### config.mk
export PLATFORM = asap7
export DESIGN_NAME = seq_10010_frame_tx
export DESIGN_NICKNAME = d
export VERILOG_FILES = /design/src/rtl/seq_frame_pkg.sv /design/src/rtl/seq_10010_frame_tx_piso.sv /design/src/rtl/seq_10010_frame_tx.sv
export SDC_FILE = /design/constraint.sdc
export NUM_CORES = 1
export LEC_CHECK = 0
export BUFFER_PORTS_ARGS = -buffer_cell BUFx2_ASAP7_75t_R
export CORE_MARGIN = 2
export CORE_UTILIZATION = 30
export CORNER = TC
export CTS_BUF_LIST = BUFx8_ASAP7_75t_R
export CTS_CLUSTER_SIZE = 10
export DETAILED_ROUTE_END_ITERATION = 16
export PLACE_DENSITY = 0.57
export SLEW_MARGIN = 25
export SYNTH_ARGS = -nofsm -noshare
export SYNTH_HDL_FRONTEND = slang
export SYNTH_HIERARCHICAL = 1
export SYNTH_MINIMUM_KEEP_SIZE = 0
export SYNTH_SLANG_ARGS = --single-unit
### constraint.sdc
# times in ps, capacitances in fF
create_clock -name clk -period 435 [get_ports clk]
set_input_delay 0 -clock clk [delete_from_list [all_inputs] [get_ports clk]]
set_output_delay 0 -clock clk [all_outputs]
set_load 10 [all_outputs]
### src/rtl/seq_frame_pkg.sv
// Shared definitions for the 10010 serial frame transmitter.
//   SYNC_W / SYNC_WORD : sync pattern that precedes every payload (sent MSB first)
//   frame_state_e      : transmitter state encoding (IDLE/SYNC/DATA/GAP = 00/01/10/11)
//   cnt_width()        : width of the shared bit/gap counter for a given configuration
package seq_frame_pkg;

  localparam int                SYNC_W    = 5;
  localparam logic [SYNC_W-1:0] SYNC_WORD = 5'b10010;

  typedef enum logic [1:0] {
    IDLE = 2'b00,
    SYNC = 2'b01,
    DATA = 2'b10,
    GAP  = 2'b11
  } frame_state_e;

  // The counter is always loaded with (length - 1), so clog2 of the largest
  // length is enough to hold every load value without wrapping.
  function automatic int cnt_width(input int payload_w, input int gap_cycles);
    int m;
    m = payload_w;
    if (gap_cycles > m) m = gap_cycles;
    if (SYNC_W > m)     m = SYNC_W;
    return (m <= 2) ? 1 : $clog2(m);
  endfunction

endpackage

### src/rtl/seq_10010_frame_tx_piso.sv
// Parallel-in serial-out shift register, MSB first.
//   clk   : clock
//   reset : asynchronous active-low reset, clears the register
//   load  : capture din (has priority over shift)
//   shift : move every bit one place towards the MSB, zero-filling the LSB
//   din   : parallel word to capture
//   msb   : current most significant bit (next bit to be sent)
module piso_shift_reg #(
  parameter int W = 8
) (
  input  logic         clk,
  input  logic         reset,
  input  logic         load,
  input  logic         shift,
  input  logic [W-1:0] din,
  output logic         msb
);

  logic [W-1:0] data_reg;

  always_ff @(posedge clk or negedge reset) begin
    if (!reset) begin
      data_reg <= '0;
    end else if (load) begin
      data_reg <= din;
    end else if (shift) begin
      data_reg <= data_reg << 1;
    end
  end

  assign msb = data_reg[W-1];

endmodule

### src/rtl/seq_10010_frame_tx.sv
// Serial frame transmitter: accepts a payload word over valid/ready and sends
// sync word 10010, then the payload (both MSB first), then GAP_CYCLES zeros.
//   clk         : clock, all state changes on the rising edge
//   reset       : asynchronous active-low reset
//   in_data     : payload word, captured when in_valid & in_ready
//   in_valid    : in_data is valid
//   in_ready    : transmitter is idle and can accept a word this cycle
//   dout        : serial bit stream
//   dout_valid  : dout carries a sync or payload bit
//   frame_start : pulse with the first sync bit
//   frame_done  : pulse with the last payload bit
//   busy        : transmitter is not idle
module seq_10010_frame_tx
  import seq_frame_pkg::*;
#(
  parameter int PAYLOAD_W  = 8,
  parameter int GAP_CYCLES = 2
) (
  input  logic                 clk,
  input  logic                 reset,
  input  logic [PAYLOAD_W-1:0] in_data,
  input  logic                 in_valid,
  output logic                 in_ready,
  output logic                 dout,
  output logic                 dout_valid,
  output logic                 frame_start,
  output logic                 frame_done,
  output logic                 busy
);

  localparam int CNT_W      = cnt_width(PAYLOAD_W, GAP_CYCLES);
  localparam int SYNC_IDX_W = $clog2(SYNC_W);

  if (PAYLOAD_W < 1 || PAYLOAD_W > 32) begin : g_bad_payload_w
    $error("seq_10010_frame_tx: PAYLOAD_W must be in 1..32");
  end
  if (GAP_CYCLES < 0 || GAP_CYCLES > 255) begin : g_bad_gap_cycles
    $error("seq_10010_frame_tx: GAP_CYCLES must be in 0..255");
  end

  frame_state_e     state_reg, state_next;
  logic [CNT_W-1:0] cnt_reg, cnt_next;
  logic             dout_reg, dout_next;
  logic             dout_valid_reg, dout_valid_next;
  logic             frame_start_reg, frame_start_next;
  logic             frame_done_reg, frame_done_next;
  logic             busy_reg, busy_next;
  logic             load, shift, payload_msb;

  piso_shift_reg #(
    .W (PAYLOAD_W)
  ) u_payload (
    .clk   (clk),
    .reset (reset),
    .load  (load),
    .shift (shift),
    .din   (in_data),
    .msb   (payload_msb)
  );

  always_ff @(posedge clk or negedge reset) begin
    if (!reset) begin
      state_reg       <= IDLE;
      cnt_reg         <= '0;
      dout_reg        <= 1'b0;
      dout_valid_reg  <= 1'b0;
      frame_start_reg <= 1'b0;
      frame_done_reg  <= 1'b0;
      busy_reg        <= 1'b0;
    end else begin
      state_reg       <= state_next;
      cnt_reg         <= cnt_next;
      dout_reg        <= dout_next;
      dout_valid_reg  <= dout_valid_next;
      frame_start_reg <= frame_start_next;
      frame_done_reg  <= frame_done_next;
      busy_reg        <= busy_next;
    end
  end

  // cnt_reg holds the index of the bit currently on dout (SYNC/DATA) or the
  // number of gap cycles still to follow (GAP).
  always_comb begin
    state_next = state_reg;
    cnt_next   = cnt_reg;
    load       = 1'b0;
    unique case (state_reg)
      IDLE: begin
        if (in_valid) begin
          state_next = SYNC;
          cnt_next   = CNT_W'(SYNC_W - 1);
          load       = 1'b1;
        end
      end
      SYNC: begin
        if (cnt_reg == '0) begin
          state_next = DATA;
          cnt_next   = CNT_W'(PAYLOAD_W - 1);
        end else begin
          cnt_next = cnt_reg - CNT_W'(1);
        end
      end
      DATA: begin
        if (cnt_reg == '0) begin
          if (GAP_CYCLES > 0) begin
            state_next = GAP;
            cnt_next   = CNT_W'(GAP_CYCLES - 1);
          end else begin
            state_next = IDLE;
          end
        end else begin
          cnt_next = cnt_reg - CNT_W'(1);
        end
      end
      GAP: begin
        if (cnt_reg == '0) begin
          state_next = IDLE;
        end else begin
          cnt_next = cnt_reg - CNT_W'(1);
        end
      end
      default: begin
        state_next = IDLE;
        cnt_next   = '0;
      end
    endcase
  end

  // Outputs are registered, so they are decoded from the next state: the bit
  // registered into dout is the one belonging to the cycle being entered.
  // The payload register shifts as its MSB is consumed, so each DATA cycle
  // takes the MSB first and advances the register in the same edge.
  always_comb begin
    dout_next        = 1'b0;
    shift            = (state_next == DATA);
    dout_valid_next  = (state_next == SYNC) || (state_next == DATA);
    frame_start_next = load;
    frame_done_next  = (state_next == DATA) && (cnt_next == '0);
    busy_next        = (state_next != IDLE);
    if (state_next == SYNC) begin
      dout_next = SYNC_WORD[cnt_next[SYNC_IDX_W-1:0]];
    end else if (state_next == DATA) begin
      dout_next = payload_msb;
    end
  end

  assign in_ready    = (state_reg == IDLE);
  assign dout        = dout_reg;
  assign dout_valid  = dout_valid_reg;
  assign frame_start = frame_start_reg;
  assign frame_done  = frame_done_reg;
  assign busy        = busy_reg;

endmodule

==> reports/results.tsv, run 1 <==
metric	value	unit
grt_setup_unrepaired	false	
m2Wirelength	102	um
maxSlewViolCount	0	
hold_depth	4	
coreArea	47.02	um^2
swShare	39.92	%
detail_route.vias_per_cell	4.985	
internal_power	0.1998	mW
dp_hpwl	190.2	um
drive_above_1_share	42.67	%
die-area	122.5	um^2
fmax	2981	MHz
detail_route.iter0.violations	22	
row_count	25	
max_stage_delay	97	ps
ios	17	
setup_tns	0	ps
combPwrFrac	51.2	%
portBuffers	16	
syn_area	14.99	um^2
p_leak	12.14	nW
cts_tree	built	
ant_nets	0	
holdCritStartpoint	in_valid	
largest_reg_flops	8	
grt_max_degree	19	
worst_r2r_path_depth	6	
diodes	0	
overflow	0	
cts_buffer_depth	2	
routed.top_layer	M5	
yosysSeqAreaShare	45.53	%
post_dp_cell_area	17.10	um^2
finalHoldViolations	0	
first_pass_iters	4	
cts_buffers	3	
die_x	11.07	um
clk_latency	44	ps
synth_cell_types	30	
gp_congestion	0.4857	
ir_drop	2.636	mV
p_clk_share	14.1	%
ys_warn_count	33	
area_delta_synth_final	28.50	%
netlist_instances	102	
layout_min_cycle_time	335.5	ps
relSlewSlack	59.72	%
cp-end-kind	flop	
rrSetupSlack	100	ps
worstSetupPathType	flop to flop	
final_nets	162	
setup_viol	0	
cp_data_arrival_time	374	ps
m3WireLength	121	um
crit_fanout	16	
wl_m4	13	um
finalCritPeriodShare	77.12	%
p_total	0.3326	mW
grt_pass1_wl	420	um
die_y	11.07	um
design_area	19.26	um^2
worstSetupStartpointType	flop	
outcome	complete, no violations	
vias	997	
power_density	17270	nW/um^2
power.switching	0.1328	mW
cap_viol_max_count	0	
synth.ff_latch_count	18	
seq_power_share	34.7	%
wl_per_cell	1.250	um
cts_root_buf	BUFx8	
min_to	cnt_reg[1]	
start_util	31.88	%
path_clk_slew	14	ps
htreeDepth	1	
r2r-start	state_reg[1]	
cp_slowest_cell	DFFASRHQNx1	
required	474	ps
grt_pass1_vias	938	
tightestPinTransition	128.9	ps
skew	1.622	ps
drt-total-wl	250	um
path_cells	INVx1, AND3x4, AO21x1, NAND2x1, OA211x2, AO21x2	
min_path_type	input pin to flop	
r2r-end	u_payload/data_reg[3]	
grt_usage	2.601	%
clock_sinks	18	
drc_errors	0	
syn_area_per_cell	0.1469	um^2
==> logic make-up after synthesis <==
logic type,count (synthesis),synth area share [%]
compound gates,25,18.00
xor+xnor,1,1.070
buf+inv,26,13.62
flops,18,45.53
other cells,2,0.5837
simple gates,30,21.21
==> power by group through the flow <==
stage | registers [mW] | logic [mW] | clock network, mW
5_1_grt | 0.117 | 0.179 | 0.0493
3_5_place_dp | 0.116 | 0.168 | 0
4_1_cts | 0.115 | 0.172 | 0.0476
3_3_place_gp | 0.116 | 0.167 | 0
2_1_floorplan | 0.0976 | 0.199 | 0
6_report | 0.115 | 0.170 | 0.0469
==> worst max path at each step <==
stage	from	to	slack, ps	cells after the start
detailed placement	state_reg[1]	u_payload/data_reg[3]	105	6
floorplan	cnt_reg[2]	u_payload/data_reg[3]	164	9
global placement	state_reg[1]	u_payload/data_reg[3]	111	6
global route	state_reg[1]	u_payload/data_reg[4]	88	6
CTS	state_reg[1]	u_payload/data_reg[3]	103	6
finish	state_reg[1]	u_payload/data_reg[3]	100	6
==> layout make-up <==
type                       instances  area [um^2]
tie                               18       0.7873
timing repair buffer              36        2.624
multi-input combinational         56        6.036
fill                             231        27.76
inverter                          18       0.8311
sequential                        18        6.823
tap                               50        1.458
clock buffer                       4       0.6998
==> Yosys cell counts, drive strengths merged <==
| cell | number | area, um^2 |
|---|---|---|
| NOR3 | 1 | 0.1604 |
| DFFASRHQN | 18 | 6.823 |
| BUF | 8 | 1.210 |
| AO22 | 1 | 0.1312 |
| NAND3 | 1 | 0.2916 |
| AOI21 | 1 | 0.1166 |
| NOR2 | 2 | 0.2333 |
| OR3 | 1 | 0.08748 |
| OR2 | 3 | 0.2624 |
| OA21 | 1 | 0.1021 |
| OA211 | 8 | 0.9331 |
| OAI21 | 1 | 0.1166 |
| AO21 | 11 | 1.006 |
| AND4 | 4 | 0.4374 |
| TIEHI | 2 | 0.08748 |
| INV | 18 | 0.8311 |
| XNOR2 | 1 | 0.1604 |
| AND2 | 1 | 0.08748 |
| OR4 | 1 | 0.1021 |
| AO221 | 2 | 0.2916 |
| AND3 | 5 | 0.5540 |
| NAND2 | 11 | 0.9623 |
==> placed cells by master, fill, tap and decap left out <==
cell type and count:
BUFx8 4, TIEHIx1 18, INVx1 16, INVx2 1, BUFx2 36, NOR2x1 1
AOI21x1 1, OA211x2 8, AND3x1 4, DFFASRHQNx1 18, AND4x2 2, INVx3 1
AND3x4 1, NAND2x1 11, OR4x1 1, NOR3x1 1, OA21x2 1, AND4x1 2
OR3x1 1, AO221x1 2, XNOR2x2 1, AO22x1 1, AND2x2 1, OR2x2 3
NAND3x2 1, OAI21x1 1, AO21x1 8, AO21x2 3, NOR2x2 1
==> what timing repair did <==
action,CTS,global route
resized for setup,0,0
hold buffers,20,0
endpoints found under the setup margin,0,0
hold endpoints to repair,27,0
setup buffers,0,0
==> stage by stage <==
step	cells	hold slack [ps]	utilization (%)	worst slack [ps]
after floorplan	118	-21.16	-	163.8
after global placement	176	13.28	36.37	110.8
after detailed placement	176	13.74	36.37	104.6
after CTS	200	4.016	40.96	102.8
after global routing	200	5.328	40.96	87.55
final	200	3.592	40.96	99.53
==> layer usage <==
layer  GRT usage, %  vias up
M1                -      410
M6                0        0
M7                0        -
M2            5.530      535
M4           0.7502       11
M5            1.475        0
M3            4.964       41
==> critical path: cells and delay by family (launching register included) <==
family	cells	cell delay (ps)
compound gates	3	131
simple gates	2	53
buf+inv	1	44
flops	1	97
Power figures use the tool's default switching activity.
==> run 2, diff against run 1 <==
ABC_AREA = 1   (was unset)
PLACE_DENSITY = 0.59   (was 0.57)
clock period = 295 ps   (was 435 ps; I/O delays follow)
==> run 2 against run 1 <==
Effect of this change:
- global-route usage is 0.34 points higher
- non-clock buffer count is 7 higher
- clock power is 49% higher
- final cell count is 15% higher
- clock skew is 0.23 ps lower
- hold slack better by 1.7 ps
- critical endpoint is now u_payload/data_reg[7]
- synthesized cell count is 15% higher
- largest power group unchanged
- sequential power is 18% higher
- sequential cell count stayed put
- highest routed layer unchanged
==> reports/results.tsv, run 2 <==
metric	value	unit
ios	17	
worstSetupStartpointType	flop	
start_util	31.79	%
cts_root_buf	BUFx8	
die_x	11.36	um
final_common_cell	BUFx2	
min_path_type	input pin to flop	
ant_nets	0	
finalHoldViolations	0	
die-area	129.1	um^2
yosysSeqAreaShare	41.94	%
clock_sinks	18	
outcome	complete, no violations	
synth_cell_types	21	
hold_depth	4	
finalCritPeriodShare	95.98	%
grt_max_degree	19	
power_density	26050	nW/um^2
cap_viol_max_count	0	
grt_usage	2.937	%
ff_latch_area	6.823	um^2
grt_setup_unrepaired	false	
timing.hold.ws	5.244	ps
p_leak	14.96	nW
synth_top_area_share	41.94	%
detail_route.vias_per_cell	4.696	
layout_min_cycle_time	283.1	ps
grt_pass1_wl	492	um
fillers	263	
setup_tns	0	ps
cts_buffers	3	
row_count	26	
drc_errors	0	
maxSlewViolCount	0	
layout_common_cells	BUFx2, DFFASRHQNx1, TIEHIx1	
worst_r2r_path_depth	10	
async_reset_ff_share	100.0	%
synth.ff_latch_count	18	
yosysTopAreaCell	DFFASRHQNx1	
area_delta_synth_final	36.74	%
vias	1080	
clk_latency	44	ps
post_dp_cell_area	20.35	um^2
p_total	0.5795	mW
wl_per_cell	1.209	um
syn_area	16.27	um^2
drive_above_1_share	41.57	%
final_nets	190	
tightestPinTransition	79.42	ps
synthTopCellsByArea	DFFASRHQNx1, OAI21x1, NAND2x2	
first_pass_iters	2	
ys.flop_type	DFFASRHQNx1	
cpMostUsedCell	NAND2x1	
design_area	22.25	um^2
drt-total-wl	278	um
portBuffers	16	
fmax	3532	MHz
cts_buffer_depth	2	
crit_fanout	5	
syn_area_per_cell	0.1391	um^2
cp_slowest_cell	DFFASRHQNx1	
setup_viol	0	
htreeDepth	1	
dp_hpwl	224.6	um
die_y	11.36	um
relSlewSlack	75.18	%
multi_input_area	7.917	um^2
max_stage_delay	80	ps
worstSetupPathType	flop to flop	
cp_data_arrival_time	310	ps
netlist_instances	117	
netlist_top_cells_count	DFFASRHQNx1, INVx1, NAND2x1, OAI21x1, NOR2x1	
cts_tree	built	
path_clk_slew	14	ps
path_cells	INVx2, NAND2x1, NAND2x1, OAI21x1, NAND2x1, INVx2, BUFx3, NOR2x2, NAND2x1, NAND2x2	
skew	1.393	ps
gp_congestion	0.5309	
ys_warn_count	33	
ir_drop	4.944	mV
detail_route.iter0.violations	34	
diodes	0	
cp-end-kind	flop	
overflow	0	
grt_pass1_vias	1102	
required	322	ps
coreArea	51.18	um^2
largest_reg_flops	8	
==> run 2: metrics by stage <==
step                      std cells  utilization, %  setup WS (ps)
after CTS                       229           43.28          2.404
after floorplan                 133               -         -49.65
after global routing            230           43.48          1.194
final                           230           43.48          11.86
after detailed placement        210           39.77          4.097
after global placement          210           39.77          8.513
==> run 2: where the power goes <==
group | switching (mW) | leakage, nW | internal [mW] | total [mW]
registers | 0.0189 | 3.03 | 0.117 | 0.136
clock network | 0.0239 | 0.955 | 0.0459 | 0.0698
logic | 0.235 | 11.0 | 0.139 | 0.374
==> run 2: cell families (layout without fill, tap and decap cells) <==
kind of cell | count (synthesis) | count (layout) | synth area share (%)
simple gates | 49 | 49 | 31.63
buf+inv | 25 | 70 | 8.871
compound gates | 21 | 21 | 15.05
flops | 18 | 18 | 41.94
other cells | 2 | 18 | 0.5376
xor+xnor | 2 | 2 | 1.971
==> run 2: final cells by class <==
cell class	count	share of cell area, %
Timing Repair Buffer	43	14.88
Tap cell	52	6.815
Sequential cell	18	30.67
Clock buffer	4	3.145
Multi-Input combinational cell	72	35.58
Tie cell	18	3.539
Inverter	23	5.374
==> run 2: path summary, 6_finish.rpt <==
path	from	end	slack, ps
max	state_reg[1]	u_payload/data_reg[7]	12
min	in_valid	cnt_reg[0]	5
max reg2reg	state_reg[1]	u_payload/data_reg[7]	12
min reg2reg	u_payload/data_reg[0]	u_payload/data_reg[0]	58
max in group asynchronous	reset	frame_done	265
min in group asynchronous	reset	u_payload/data_reg[1]	10
==> run 2: repair_timing <==
action / in CTS / in global routing
hold buffers: 15 / 0
endpoints found under the setup margin: 0 / 7
resized for setup: 0 / 1
hold endpoints to repair: 27 / 0
setup buffers: 0 / 1
==> run 2: routing by layer <==
metal	routed length, um	vias up	share of wire (%)	global-route usage [%]
M7	0	-	0	0
M6	0	0	0	0
M5	6	0	2.2	0.8149
M4	19	9	6.8	1.490
M3	138	29	50	5.908
M2	113	587	41	6.055
M1	-	455	-	-
==> run 2: worst max-delay path: cells and delay by family, from the launching register on <==
family	cells	cell delay (ps)
and+or+nand+nor	6	107
AOI/OAI and AO/OA	1	14
buffers and inverters	3	63
DFF	1	80
==> run 3, diff against run 2 <==
ABC_AREA = unset   (was 1)
PLACE_DENSITY = 0.57   (was 0.59)
clock period = 310 ps   (was 295 ps; I/O delays follow)
==> run 3 against run 2 <==
Effect of this change:
- critical path depth shrank 4
- design area shrank 11%
- via count fell by 2.2%
- power decreased by 17%
- highest routed layer unchanged
==> reports/results.tsv, run 3 (synthesized netlist as in run 1, its figures left out) <==
metric	value	unit
wl_per_cell	1.322	um
grt_pass1_vias	1021	
area_delta_synth_final	31.42	%
ant_nets	0	
die_x	11.07	um
grt_usage	2.908	%
row_count	25	
gp_congestion	0.4886	
cp_data_arrival_time	305	ps
coreArea	47.02	um^2
crit_fanout	16	
worstSetupStartpointType	flop	
worstSetupPathType	flop to flop	
cts_buffers	3	
cpMostUsedCell	AO21x1	
grt_max_degree	19	
wl_m4	21	um
internal_power	0.2915	mW
finalHoldViolations	0	
cts_setup_buffers	0	
m3WireLength	135	um
ir_drop	4.186	mV
setup_viol	0	
fmax	3598	MHz
min_path_type	input pin to flop	
outcome	complete, no violations	
drc_errors	0	
tightestPinTransition	95.44	ps
m2Wirelength	102	um
htreeDepth	1	
layout_common_cells	BUFx2, DFFASRHQNx1, TIEHIx1	
setup_tns	0	ps
detail_route.iter0.violations	23	
grt_pass1_wl	465	um
overflow	0	
maxSlewViolCount	0	
final_nets	167	
portBuffers	16	
p_total	0.4824	mW
clock_sinks	18	
max_stage_delay	96	ps
path_clk_slew	14	ps
drive_above_1_share	44.52	%
seq_power_share	30.4	%
swShare	39.57	%
die-area	122.5	um^2
largest_reg_flops	8	
cts_buffer_depth	2	
cts_tree	built	
cp_slowest_cell	DFFASRHQNx1	
p_clk_share	13.7	%
path_buf_inv	1	
cp-end-kind	flop	
start_util	31.88	%
path_cells	AND3x4, AO21x1, BUFx3, NAND2x1, OA211x2, AO21x1	
die_y	11.07	um
path_delay_family	flip-flops	
drt-total-wl	271	um
dp_hpwl	209.8	um
diodes	0	
layout_min_cycle_time	277.9	ps
skew	1.453	ps
combPwrFrac	55.9	%
p_leak	12.71	nW
power.switching	0.1909	mW
final_common_cell	BUFx2	
detail_route.vias_per_cell	5.151	
grt_setup_unrepaired	false	
vias	1056	
cts_root_buf	BUFx8	
power_density	24490	nW/um^2
ios	17	
relSlewSlack	70.17	%
cap_viol_max_count	0	
first_pass_iters	2	
required	337	ps
clk_latency	44	ps
finalCritPeriodShare	89.64	%
==> run 3: power groups by stage <==
stage                     registers (mW)  logic, mW  clock network, mW
final                              0.147      0.270             0.0660
after global routing               0.149      0.284             0.0694
after CTS                          0.147      0.271             0.0676
after detailed placement           0.148      0.266                  0
after global placement             0.148      0.264                  0
after floorplan                    0.137      0.279                  0
==> run 3: layout make-up <==
class                   instances  area, um^2
clock buffers                   4      0.6998
fillers                       256       27.32
inverters                      18      0.8311
multi-input cells              56       6.036
flip-flops and latches         18       6.823
well taps                      50       1.458
tie cells                      18      0.7873
repair buffers                 41       3.062
==> run 3: worst paths after layout <==
kind / startpoint / end / slack (ps) / depth (start not counted)
worst max-delay path: state_reg[0] / u_payload/data_reg[1] / 32 / 6
worst min-delay path: in_valid / cnt_reg[1] / 2 / 4
max in group asynchronous: reset / state_reg[1] / 278 / 4
worst max register to register: state_reg[0] / u_payload/data_reg[1] / 32 / 6
min in group asynchronous: reset / dout / 10 / 4
worst min register to register: u_payload/data_reg[0] / u_payload/data_reg[0] / 77 / 2
==> run 3: through the flow <==
| stage | cells | hold WS (ps) | utilization [%] | cell area (um^2) | setup slack, ps |
|---|---|---|---|---|---|
| floorplan | 118 | -21.16 | - | 15.69 | 38.80 |
| global placement | 181 | 14.04 | 37.30 | 17.54 | 38.28 |
| detailed placement | 181 | 14.13 | 37.30 | 17.54 | 33.84 |
| CTS | 205 | 1.840 | 41.89 | 19.70 | 33.42 |
| global route | 205 | 3.980 | 41.89 | 19.70 | 23.43 |
| finish | 205 | 1.884 | 41.89 | 19.70 | 32.11 |
==> run 3: worst min-delay path, cell delays in order <==
cell and delay [ps]:
BUFx2 13, BUFx2 19, OR4x1 18, NAND2x1 9
==> run 3: timing repair <==
action	CTS	global route
gates resized for setup	0	0
endpoints found under the hold margin	28	0
hold buffers	20	0
==> run 3: layer usage <==
layer | global-route usage [%] | share of wire (%)
M2 | 6.081 | 38
M7 | 0 | 0
M6 | 0 | 0
M3 | 5.737 | 50
M4 | 0.7175 | 7.7
M5 | 1.643 | 4.4
